$ cat config.mk
export PLATFORM = ihp-sg13g2
export DESIGN_NAME = button_reader
export DESIGN_NICKNAME = d
export VERILOG_FILES = /design/src/rtl/button_reader.sv
export SDC_FILE = /design/constraint.sdc
export NUM_CORES = 1
export LEC_CHECK = 0
export BUFFER_PORTS_ARGS = -buffer_cell sg13g2_buf_2
export CORE_AREA = 20 20 84 93
export CTS_CLUSTER_DIAMETER = 100
export CTS_CLUSTER_SIZE = 4
export DETAILED_ROUTE_END_ITERATION = 7
export DIE_AREA = 0 0 104 113
export GPL_ROUTABILITY_DRIVEN = 0
export MAX_ROUTING_LAYER = Metal4
export PLACE_DENSITY = 0.83
export RECOVER_POWER = 50
export SETUP_SLACK_MARGIN = 0.5
export SLEW_MARGIN = 30
export SYNTH_ARGS = -nofsm -noshare
export SYNTH_HDL_FRONTEND = slang
export SYNTH_SLANG_ARGS = --single-unit
$ cat constraint.sdc
create_clock -name i_clock -period 0.93 [get_ports i_clock]
set_input_delay 0.186 -clock i_clock [delete_from_list [all_inputs] [get_ports i_clock]]
set_output_delay 0.186 -clock i_clock [all_outputs]
set_load 0.02 [all_outputs]
$ cat src/rtl/button_reader.sv
// button_reader: synchronises, debounces and classifies a raw push-button pin into
// level, press/release/long-press pulses and a wrapping press counter.
module button_reader #(
  parameter int DEBOUNCE_CYCLES = 4,
  parameter int LONG_CYCLES = 16,
  parameter int COUNT_WIDTH = 8,
  parameter bit ACTIVE_LOW = 1'b0
) (
  input  logic                   i_clock,
  input  logic                   i_reset,
  input  logic                   i_button,
  input  logic                   i_clear_count,
  output logic                   o_level,
  output logic                   o_press,
  output logic                   o_release,
  output logic                   o_long,
  output logic [COUNT_WIDTH-1:0] o_count
);
  localparam int DW = $clog2(DEBOUNCE_CYCLES + 1);
  localparam int HW = $clog2(LONG_CYCLES + 1);
  localparam logic [DW-1:0] D_LAST = DW'(DEBOUNCE_CYCLES - 1);
  localparam logic [HW-1:0] H_LAST = HW'(LONG_CYCLES - 1);
  localparam logic [HW-1:0] H_MAX = HW'(LONG_CYCLES);
  typedef enum logic [1:0] {UP, PRESS_CHK, DOWN, RELEASE_CHK} state_t;
  state_t state;
  logic sync1, sync2, s;
  logic [DW-1:0] dcnt;
  logic [HW-1:0] hold;
  assign s = sync2 ^ ACTIVE_LOW;
  always_ff @(posedge i_clock) begin
    if (i_reset) begin
      sync1 <= ACTIVE_LOW;
      sync2 <= ACTIVE_LOW;
      state <= UP;
      dcnt <= '0;
      hold <= '0;
      o_level <= 1'b0;
      o_press <= 1'b0;
      o_release <= 1'b0;
      o_long <= 1'b0;
      o_count <= '0;
    end else begin
      sync1 <= i_button;
      sync2 <= sync1;
      o_press <= 1'b0;
      o_release <= 1'b0;
      o_long <= 1'b0;
      case (state)
        UP: if (s) begin
          state <= PRESS_CHK;
          dcnt <= DW'(1);
        end
        PRESS_CHK: if (!s) begin
          state <= UP;
          dcnt <= '0;
        end else if (dcnt == D_LAST) begin
          state <= DOWN;
          o_level <= 1'b1;
          o_press <= 1'b1;
          o_count <= o_count + COUNT_WIDTH'(1);
          hold <= '0;
        end else dcnt <= dcnt + DW'(1);
        DOWN: begin
          // hold saturates so the long pulse can only fire once per press
          if (hold != H_MAX) hold <= hold + HW'(1);
          if (hold == H_LAST) o_long <= 1'b1;
          if (!s) begin
            state <= RELEASE_CHK;
            dcnt <= DW'(1);
          end
        end
        RELEASE_CHK: if (s) begin
          state <= DOWN;
          dcnt <= '0;
        end else if (dcnt == D_LAST) begin
          state <= UP;
          o_level <= 1'b0;
          o_release <= 1'b1;
        end else dcnt <= dcnt + DW'(1);
        default: state <= UP;
      endcase
      // placed after the FSM so a clear beats a same-edge increment
      if (i_clear_count) o_count <= '0;
    end
  end
endmodule

# Word-level counts from Yosys, hierarchy flattened
# Index checks and enable logic that the tools add are counted.
# totals
regBits,24
inputBits,4
out_inout_bits,12
# op_classes
add_sub_neg,3
eq_ne,15
muxes,24
n_bitwise,4
n_reduce_logical,12
# op_table
cell,n
$mux W3,5
$mux W5,3
$ne A2 B2 Y1 const B,7
$mux W2,6
$pmux W3 S4,1
$pmux W5 S2,1
$add A8 B1 Y8 const B,1
$pmux W2 S4,1
$reduce_and A4 Y1,2
$mux W1,6
$ne A3 B3 Y1 const B,2
$reduce_or A3 Y1,2
$add A5 B1 Y5 const B,1
$eq A5 B4 Y1 const B,1
$ne A5 B5 Y1 const B,1
$reduce_and A5 Y1,1
$eq A2 B2 Y1 const B,2
$not A1 Y1,4
$reduce_bool A2 Y1,2
$reduce_or A2 Y1,2
$add A3 B1 Y3 const B,1
$eq A3 B2 Y1 const B,1
$reduce_and A3 Y1,1
$eq A2 B1 Y1 const B,1
3 further kinds,3

# Logic depth before layout (Yosys ltp)
# Gate-level depths: netlist of run 1.
# logic_depth
depth_word,4
mapped_depth,6
mapped_depth_nobuf,4

# Worst setup path after synthesis of run 1
# Ideal clock, no wire load.
# synth_path
kind,reg2reg
startpoint,reg dcnt[0]
endpoint,reg o_count[4]
setup_time_ps,125
t_arrival_ps,866
required_time_ps,805
slack_ps,-61
path_stages_with_launch,6
period_less_slack_ps,991
cell_sequence,dfrbpq_1 and2_1 buf_8 nand4_1 or3_1 a21oi_1
# synth_via
elab_chain_cells,2
# synth_rtl
item,line,source
"start, declared",27,logic [DW-1:0] dcnt;
"start signal, assigned",62,end else dcnt <= dcnt + DW'(1);
"start signal, assigned",79,end else dcnt <= dcnt + DW'(1);
$eq A3 B2 Y1,56,end else if (dcnt == D_LAST) begin
$reduce_and A3 Y1 (no line),--,
"end signal, assigned",60,o_count <= o_count + COUNT_WIDTH'(1);
"end, declared",17,output logic [COUNT_WIDTH-1:0] o_count
# No other way between the ends.
# A chain may end at the register's enable or synchronous reset.

# Worst setup path after layout of run 1
# layout_path
startpoint,reg dcnt[1]
endpoint,reg o_count[3]
# The elaborated chain is that of the path after synthesis.

==> flow_summary.toml, run 1 <==
[clock_tree]
cts-buffers-inserted = 5
cts_buffer_depth = 2
cts_tree = "built"
clockRootBuffer = "sg13g2_buf_2"
tritoncts_num_sinks = 24
clock_tree.htree_level_count = 2
cts.reportedPaths.clkPinSlew_ps = 80
worst_skew_pair.late_latency_ps = 210

[yosys]
synthMostInstantiatedCell = "sg13g2_dfrbpq_1"
ys_dominant_reg_cell = "sg13g2_dfrbpq_1"
yosys.cell_types.count = 25
ys_seq_elements = 24
synthDominantAreaCellType = "sg13g2_dfrbpq_1"
synth.top_cell.area_share = 0.545
yosysWarningCount = 1
netlist_top_cells_count = "sg13g2_dfrbpq_1 (24), sg13g2_a21oi_1 (14), sg13g2_nor2_1 (9)"
synth_area_leaders = "sg13g2_dfrbpq_1 (54%), sg13g2_a21oi_1 (5.9%), sg13g2_nand3_1 (3.4%)"
mappedNetlistArea_um2 = 2160
seq_area_frac_synth = 0.545
number_of_cells_produced_by_synthesis = 129
synth.avg_cell_area_um2 = 16.7

[power_and_ir_drop]
total_leakage_power_nw = 107
power.share.sequential = 0.759
total_power_mw = 1.85
irDropWorstVdd_mv = 6.18
p_int_mw = 1.57
clkPwrFrac = 0.198
combinationalPowerShare = 0.042
power_switching_share = 0.148
power.density_cell_area_nw_per_um2 = 606
p_sw_mw = 0.273

[floorplan]
die_area_um2 = 11800
dieWidth_um = 104
ioPinCount = 16
initial_utilization = 0.497
coreArea_um2 = 4340
floorplan.tapcells = 0
floorplan.die.height_um = 113
floorplan.rows = 18

[drt]
wl_metal2_mm = 2.70
residual_drc_count = 0
wire_per_inst_um = 22.0
dr_vias = 1165
detail_route.vias_per_cell = 5.66
ant_nets = 0
wl_metal4_um = 259
dr_wl_metal3_mm = 1.58
drt_first_iter_violations = 85
final_routed_wirelength_mm = 4.54
drt_pass1_iterations = 4

[timing]
finalClockSkew_ps = 11.5
finalCritPeriodShare = 1.06
fin_tns_setup_ps = -129
relSlewSlack = 0.929
fanout_violations = 0
hold_viol = 0
final_period_minus_worst_setup_slack_ps = 987
worst_slack_ps = -56.9
unrepaired_setup_endpoints_after_global_routing = "yes"
setup_violations = 5
max_slew.worst_pin.slew_ps = 177
maximum_clock_frequency_ghz = 1.01
maxSlewViolCount = 0
hold_slack_ps = 118

[finish]
final-instance-count-excl-fill = 206
fin_util = 0.702
antenna-diode-count = 0
fraction_of_layout_instances_using_a_drive_strength_above_1 = 0.301
finalNetCount = 209
syn_to_final_growth_pct = 41.2

[global_route]
grt_first_pass_wirelength_mm = 6.79
vias_in_the_first_global_route = 1073
globalRouteTotalUtil = 0.0747
grt-ovfl-total = 0
grt_max_degree = 9
antenna_found_initial = 0

[outcome]
status = "complete, but fails checks"
violated_checks = "negative setup slack"

[worst_setup_path]
critPathArrivalTime_ps = 1070
worst_setup_path_end_kind = "flip-flop"
reg2regPathDepth = 6
path_class = "flip-flop to flip-flop"
critical_path_required_ps = 1010
maximum_net_fanout_on_the_critical_path = 4
critPathLaunchType = "flip-flop"

[worst_hold_path]
holdCritPathClass = "input pin to flip-flop"
hold_path_stages = 2

[run]
max-cap-violations = 0

[placed_design]
dp_cells = 173
io_buffers = 15
place_hpwl_mm = 2.67
==> routing by layer <==
| layer | GRT usage | share of wire | vias to the layer above |
|---|---|---|---|
| Metal1 | - | - | 592 |
| Metal2 | 0.151 | 0.60 | 516 |
| Metal3 | 0.0678 | 0.35 | 57 |
| Metal4 | 0.00767 | 0.057 | 0 |
| Metal5 | - | 0 | - |
==> critical path, stage by stage (launching register included) <==
cell and delay (ps):
sg13g2_dfrbpq_2 210, sg13g2_nor2b_2 130, sg13g2_nand4_1 120, sg13g2_buf_2 110
sg13g2_buf_2 80, sg13g2_o21ai_1 110, sg13g2_a21oi_1 100
==> per-stage QoR <==
step	setup WS [ps]	area, µm²
floorplan	3.20	2360
global placement	29.1	2520
detailed placement	-40.1	2520
CTS	21.2	2900
global route	-108	3050
finish	-56.9	3050
==> cells in the final DEF (no fill, tap or decap), drive strengths merged <==
cell and count:
or3 5, tiehi 24, inv 8, a221oi 1, or2 1, dfrbpq 24
nand2b 5, o21ai 8, nand3b 2, nand2 8, nor3 4, xor2 2
buf 58, and4 2, xnor2 2, and2 7, a22oi 1, nand4 4
a21oi 14, nor4 2, nor2 9, nor2b 7, nand3 8
==> final timing paths <==
kind	endpoint	startpoint	slack (ps)
worst max-delay path	o_count[3]$_SDFFE_PP0P_	dcnt[1]$_SDFFE_PP0P_	-60
worst min-delay path	sync1$_SDFF_PP0_	i_button	120
worst max register to register	o_count[3]$_SDFFE_PP0P_	dcnt[1]$_SDFFE_PP0P_	-60
worst min register to register	s$_SDFF_PP0_	sync1$_SDFF_PP0_	270
==> logic make-up after synthesis <==
logic type,share of synthesized area
XOR/XNOR,0.0269
AO/OA/AOI/OAI,0.104
flip-flops,0.545
other,0.00336
AND/OR/NAND/NOR,0.280
buffers and inverters,0.0412
==> sequential cells by signal (all words and copies together), names as in the netlist <==
name	flops
o_long	1
hold	5
dcnt	3
o_press	1
state	2
o_count	8
o_release	1
o_level	1
s	1
sync1	1
==> power by group through the flow <==
stage	registers (mW)	clock network, mW	logic [mW]
2_1_floorplan	1.43	0	0.0346
4_1_cts	1.40	0.367	0.0683
3_3_place_gp	1.43	0	0.0528
6_report	1.40	0.366	0.0785
5_1_grt	1.40	0.400	0.0867
3_5_place_dp	1.43	0	0.0539
==> final cells by class <==
class	instances	area, µm²
tie cells	24	174
multi-input cells	92	954
flip-flops and latches	24	1200
fillers	182	1300
clock buffers	8	67.1
repair buffers	50	608
inverters	8	43.5
==> timing repair <==
| item | CTS | global route |
|---|---|---|
| gates resized for setup | 32 | 15 |
| setup endpoints to repair | 34 | 35 |
| setup buffers | 18 | 7 |
| pin swaps | 9 | 7 |
| hold buffers | 0 | 0 |
| cloned | 0 | 0 |
No activity file was read; power rests on OpenSTA's default activity.
==> run 2, diff against run 1 <==
--- a/config.mk
+++ b/config.mk
@@ -6,11 +6,11 @@
 export NUM_CORES = 1
 export LEC_CHECK = 0
 export BUFFER_PORTS_ARGS = -buffer_cell sg13g2_buf_2
-export CORE_AREA = 20 20 84 93
+export CORE_AREA = 24 24 88 97
 export CTS_CLUSTER_DIAMETER = 100
 export CTS_CLUSTER_SIZE = 4
 export DETAILED_ROUTE_END_ITERATION = 7
-export DIE_AREA = 0 0 104 113
+export DIE_AREA = 0 0 112 121
 export GPL_ROUTABILITY_DRIVEN = 0
 export MAX_ROUTING_LAYER = Metal4
 export PLACE_DENSITY = 0.83
==> constraint.sdc (replaced) <==
create_clock -name i_clock -period 0.93 [get_ports i_clock]
set_input_delay 0.186 -clock i_clock [delete_from_list [all_inputs] [get_ports i_clock]]
set_output_delay 0.186 -clock i_clock [all_outputs]
set_load 0.005 [all_outputs]
==> flow_summary.toml, run 2 (synthesis gave the netlist of run 1 again) <==
[outcome]
status = "complete, but fails checks"
violated_checks = "negative setup slack"

[finish]
multi_input_area_um2 = 954
layout.filler_cells = 197
fraction_of_layout_instances_using_a_drive_strength_above_1 = 0.280
final-instance-count-excl-fill = 207
area.sequential_um2 = 1200
regMostFlops = "o_count"
antenna-diode-count = 0
layout_commonest_cell = "sg13g2_buf_1"
fin_util = 0.677
reg_top3 = "o_count: 8 flops, hold: 5 flops, dcnt: 3 flops"
syn_to_final_growth_pct = 36.1
most_frequent_cells_in_the_layout = "sg13g2_buf_1 (33), sg13g2_tiehi (24), sg13g2_buf_2 (20)"
finalNetCount = 210
largest_register_ffs = 8

[timing]
hold_slack_ps = 134
worst_slack_ps = -12.9
fin_tns_setup_ps = -19.5
finalClockSkew_ps = 5.42
maximum_clock_frequency_ghz = 1.06
final_period_minus_worst_setup_slack_ps = 943
maxSlewViolCount = 0
setup_violations = 2
hold_viol = 0
relSlewSlack = 0.918
fanout_violations = 0
unrepaired_setup_endpoints_after_global_routing = "yes"
finalCritPeriodShare = 1.01
max_slew.worst_pin.slew_ps = 206

[drt]
dr_vias = 1153
wl_metal2_mm = 2.57
wire_per_inst_um = 21.7
dr_wl_metal3_mm = 1.66
drt_pass1_iterations = 4
drt_first_iter_violations = 55
detail_route.vias_per_cell = 5.57
residual_drc_count = 0
ant_nets = 0
final_routed_wirelength_mm = 4.49
wl_metal4_um = 257

[worst_setup_path]
path_cells = "buf_1 -> buf_1 -> nand2b_1 -> buf_2 -> or3_1 -> a21oi_1"
critPathLaunchType = "flip-flop"
critical-path-top-cell-by-count = "sg13g2_buf_1"
cpLargestDelayFamily = "buffers and inverters"
maximum_net_fanout_on_the_critical_path = 5
worst_setup_path_end_kind = "flip-flop"
max_stage_delay_on_crit_path_ps = 230
critical_path_buf_inv_count = 3
critical_path_required_ps = 1010
worstReg2RegStart = "state[1]$_SDFFE_PP0P_"
critical-path-slowest-cell = "sg13g2_dfrbpq_2"
critPathArrivalTime_ps = 1020
crit_path_start = "state[1]$_SDFFE_PP0P_"
path_class = "flip-flop to flip-flop"

[global_route]
grt_first_pass_wirelength_mm = 6.36
grt-ovfl-total = 0
grt_max_degree = 9
antenna_found_initial = 0
vias_in_the_first_global_route = 1024
globalRouteTotalUtil = 0.0600

[floorplan]
floorplan.rows = 18
die_area_um2 = 13600
floorplan.tapcells = 0
ioPinCount = 16
dieWidth_um = 112
floorplan.die.height_um = 121
initial_utilization = 0.497
coreArea_um2 = 4340

[power_and_ir_drop]
total_leakage_power_nw = 108
irDropWorstVdd_mv = 4.77
power.density_cell_area_nw_per_um2 = 623

[clock_tree]
clockRootBuffer = "sg13g2_buf_2"
post_cts_hold_buffer_count = 0
clock_tree.htree_level_count = 2
worst_skew_pair.late_latency_ps = 200
cts_tree = "built"
cts.reportedPaths.clkPinSlew_ps = 70
cts-buffers-inserted = 5
tritoncts_num_sinks = 24
cts_buffer_depth = 2

[worst_hold_path]
worstHoldStart = "i_button"
holdCritPathClass = "input pin to flip-flop"

[placed_design]
io_buffers = 15
dp_cells = 173
place_hpwl_mm = 2.83

[run]
max-cap-violations = 0
==> run 2: power by group <==
part,internal [mW],switching [mW]
combinational,0.0243,0.0431
clock,0.144,0.217
sequential,1.40,0.00423
==> run 2: final timing paths <==
| kind | slack, ps | cells after the start | to |
|---|---|---|---|
| max | -10 | 6 | hold[0]$_SDFFE_PP0P_ |
| max reg2reg | -10 | 6 | hold[0]$_SDFFE_PP0P_ |
| min | 130 | 2 | sync1$_SDFF_PP0_ |
| min reg2reg | 280 | 1 | s$_SDFF_PP0_ |
==> run 2: timing repair <==
item | in CTS | in global routing
setup buffers | 13 | 13
pin swaps | 10 | 11
resized for setup | 22 | 16
endpoints found under the setup margin | 34 | 36
==> run 2: stage by stage <==
step                setup slack (ps)  power [mW]  instance area, µm²
finish                         -12.9        1.83                2940
global route                   -81.1        1.89                2940
CTS                             36.3        1.83                2730
detailed placement             -3.31        1.48                2510
global placement                32.4        1.48                2510
floorplan                       3.20        1.46                2360
==> run 2: final cells by class <==
type / instances / share of cell area
clock buffer: 8 / 0.0228
inverter: 8 / 0.0148
multi-input combinational: 92 / 0.325
sequential: 24 / 0.410
tie: 24 / 0.0593
timing repair buffer: 51 / 0.169
==> run 2: worst reg2reg max path: stages (launching register included) <==
cell and delay (ps):
sg13g2_dfrbpq_2 230, sg13g2_buf_1 90, sg13g2_buf_1 90, sg13g2_nand2b_1 80
sg13g2_buf_2 110, sg13g2_or3_1 150, sg13g2_a21oi_1 70
==> run 2: routing by layer <==
| metal | vias up | global-route usage | part of all wire |
|---|---|---|---|
| Metal1 | 591 | - | - |
| Metal2 | 506 | 0.121 | 0.57 |
| Metal3 | 56 | 0.0594 | 0.37 |
| Metal4 | 0 | 0 | 0.057 |
| Metal5 | - | - | 0 |
==> run 3, diff against run 2 <==
--- a/config.mk
+++ b/config.mk
@@ -15,6 +15,7 @@
 export MAX_ROUTING_LAYER = Metal4
 export PLACE_DENSITY = 0.83
 export RECOVER_POWER = 50
+export REMOVE_ABC_BUFFERS = 1
 export SETUP_SLACK_MARGIN = 0.5
 export SLEW_MARGIN = 30
 export SYNTH_ARGS = -nofsm -noshare
==> flow_summary.toml, run 3 (synthesis gave the netlist of run 1 again) <==
[drt]
residual_drc_count = 0
ant_nets = 0
final_routed_wirelength_mm = 5.12
drt_first_iter_violations = 150
wire_per_inst_um = 23.2
detail_route.vias_per_cell = 5.94
dr_vias = 1312
drt_pass1_iterations = 4

[global_route]
antenna_found_initial = 0
globalRouteTotalUtil = 0.0686
grt-ovfl-total = 0
vias_in_the_first_global_route = 1159
grt_max_degree = 9
grt_first_pass_wirelength_mm = 7.16

[power_and_ir_drop]
irDropWorstVdd_mv = 4.76
total_leakage_power_nw = 98.5
power.density_cell_area_nw_per_um2 = 579
total_power_mw = 1.79

[clock_tree]
cts-buffers-inserted = 5
cts.reportedPaths.clkPinSlew_ps = 60
clock_tree.htree_level_count = 2
post_cts_hold_buffer_count = 0
cts_buffer_depth = 2
cts_tree = "built"
worst_skew_pair.late_latency_ps = 200
tritoncts_num_sinks = 24
clockRootBuffer = "sg13g2_buf_2"

[floorplan]
dieWidth_um = 112
initial_utilization = 0.497
ioPinCount = 16
coreArea_um2 = 4340
floorplan.rows = 18
floorplan.die.height_um = 121
floorplan.tapcells = 0
die_area_um2 = 13600

[timing]
setup_violations = 10
finalClockSkew_ps = 2.91
final_period_minus_worst_setup_slack_ps = 1010
relSlewSlack = 0.908
max_slew.worst_pin.slew_ps = 231
maxSlewViolCount = 0
fin_tns_setup_ps = -394
hold_viol = 0
maximum_clock_frequency_ghz = 0.992
fanout_violations = 0
hold_slack_ps = 125
finalCritPeriodShare = 1.08
worst_slack_ps = -78.6
unrepaired_setup_endpoints_after_global_routing = "yes"

[worst_hold_path]
holdCritPathClass = "input pin to flip-flop"

[placed_design]
post_dp_cell_area_um2 = 2530
io_buffers = 15
place_hpwl_mm = 2.96
dp_cells = 178

[finish]
syn_to_final_growth_pct = 43.4
reg_top3 = "o_count: 8 flops, hold: 5 flops, dcnt: 3 flops"
fin_area_um2 = 3100
regMostFlops = "o_count"
final-instance-count-excl-fill = 221
antenna-diode-count = 0
largest_register_ffs = 8
layout_commonest_cell = "sg13g2_buf_1"
most_frequent_cells_in_the_layout = "sg13g2_buf_1 (43), sg13g2_tiehi (24), sg13g2_buf_2 (22)"
finalNetCount = 227
fraction_of_layout_instances_using_a_drive_strength_above_1 = 0.294

[worst_setup_path]
critPathLaunchType = "flip-flop"
maximum_net_fanout_on_the_critical_path = 6
timing.reg2reg.setup_slack_ps = -80
path_class = "flip-flop to flip-flop"
critical-path-slowest-cell = "sg13g2_dfrbpq_2"
critPathArrivalTime_ps = 1090
max_stage_delay_on_crit_path_ps = 210
worst_setup_path_end_kind = "flip-flop"
critical_path_required_ps = 1010
path_cells = "nor2b_2 -> nand4_1 -> buf_2 -> buf_1 -> o21ai_1 -> a21oi_1"

[outcome]
status = "complete, but fails checks"
violated_checks = "negative setup slack"

[run]
max-cap-violations = 0
-- run 3: cell count changes in the layout (fill, tap and decap cells not counted), moves of 2 or more --
cell             before  now
sg13g2_buf_2         20   22
sg13g2_buf_1         33   43
sg13g2_dfrbpq_2      16   11
sg13g2_a21oi_1       11    8
sg13g2_nor2_1         6    4
sg13g2_nor2_2         3    5
sg13g2_dfrbpq_1       8   13
sg13g2_a21oi_2        3    6
-- run 3: through the flow --
stage          setup slack, ps   util
6_report                 -78.6  0.713
5_1_grt                   -107  0.713
4_1_cts                   18.8  0.649
3_5_place_dp             -68.8  0.581
3_3_place_gp              15.0  0.581
2_1_floorplan            -35.6      -
-- run 3: worst paths after layout --
check / from / to / cells past startpoint
worst max-delay path: s$_SDFF_PP0_ / o_count[4]$_SDFFE_PP0P_ / 6
worst max register to register: s$_SDFF_PP0_ / o_count[4]$_SDFFE_PP0P_ / 6
worst min-delay path: i_button / sync1$_SDFF_PP0_ / 2
worst min register to register: sync1$_SDFF_PP0_ / s$_SDFF_PP0_ / 1
-- run 3: area by class of cell --
cell class	instances	area, µm²
tie	24	174
timing repair buffer	68	646
inverter	8	43.5
fill	197	1250
clock buffer	5	45.4
multi-input combinational	92	991
sequential	24	1200
-- run 3: routing by layer --
layer | wire, µm | global-route usage
Metal2 | 2830 | 0.134
Metal4 | 464 | 0.00610
Metal5 | 0 | -
Metal3 | 1830 | 0.0661
-- run 3: critical path, delay by kind of cell (launching register included) --
family | cells | cell delay [ps]
flops | 1 | 210
simple gates | 2 | 260
buf+inv | 2 | 210
compound gates | 2 | 220
-- run 3: where the power goes --
group	switching, mW	internal (mW)
sequential	0.00391	1.40
clock	0.199	0.107
combinational	0.0510	0.0290
total	0.254	1.54
-- run 3: timing repair --
action                                  in CTS  in global routing
setup buffers                               20                 18
pin swaps                                   27                 19
endpoints found under the setup margin      34                 34
gates resized for setup                     32                 23
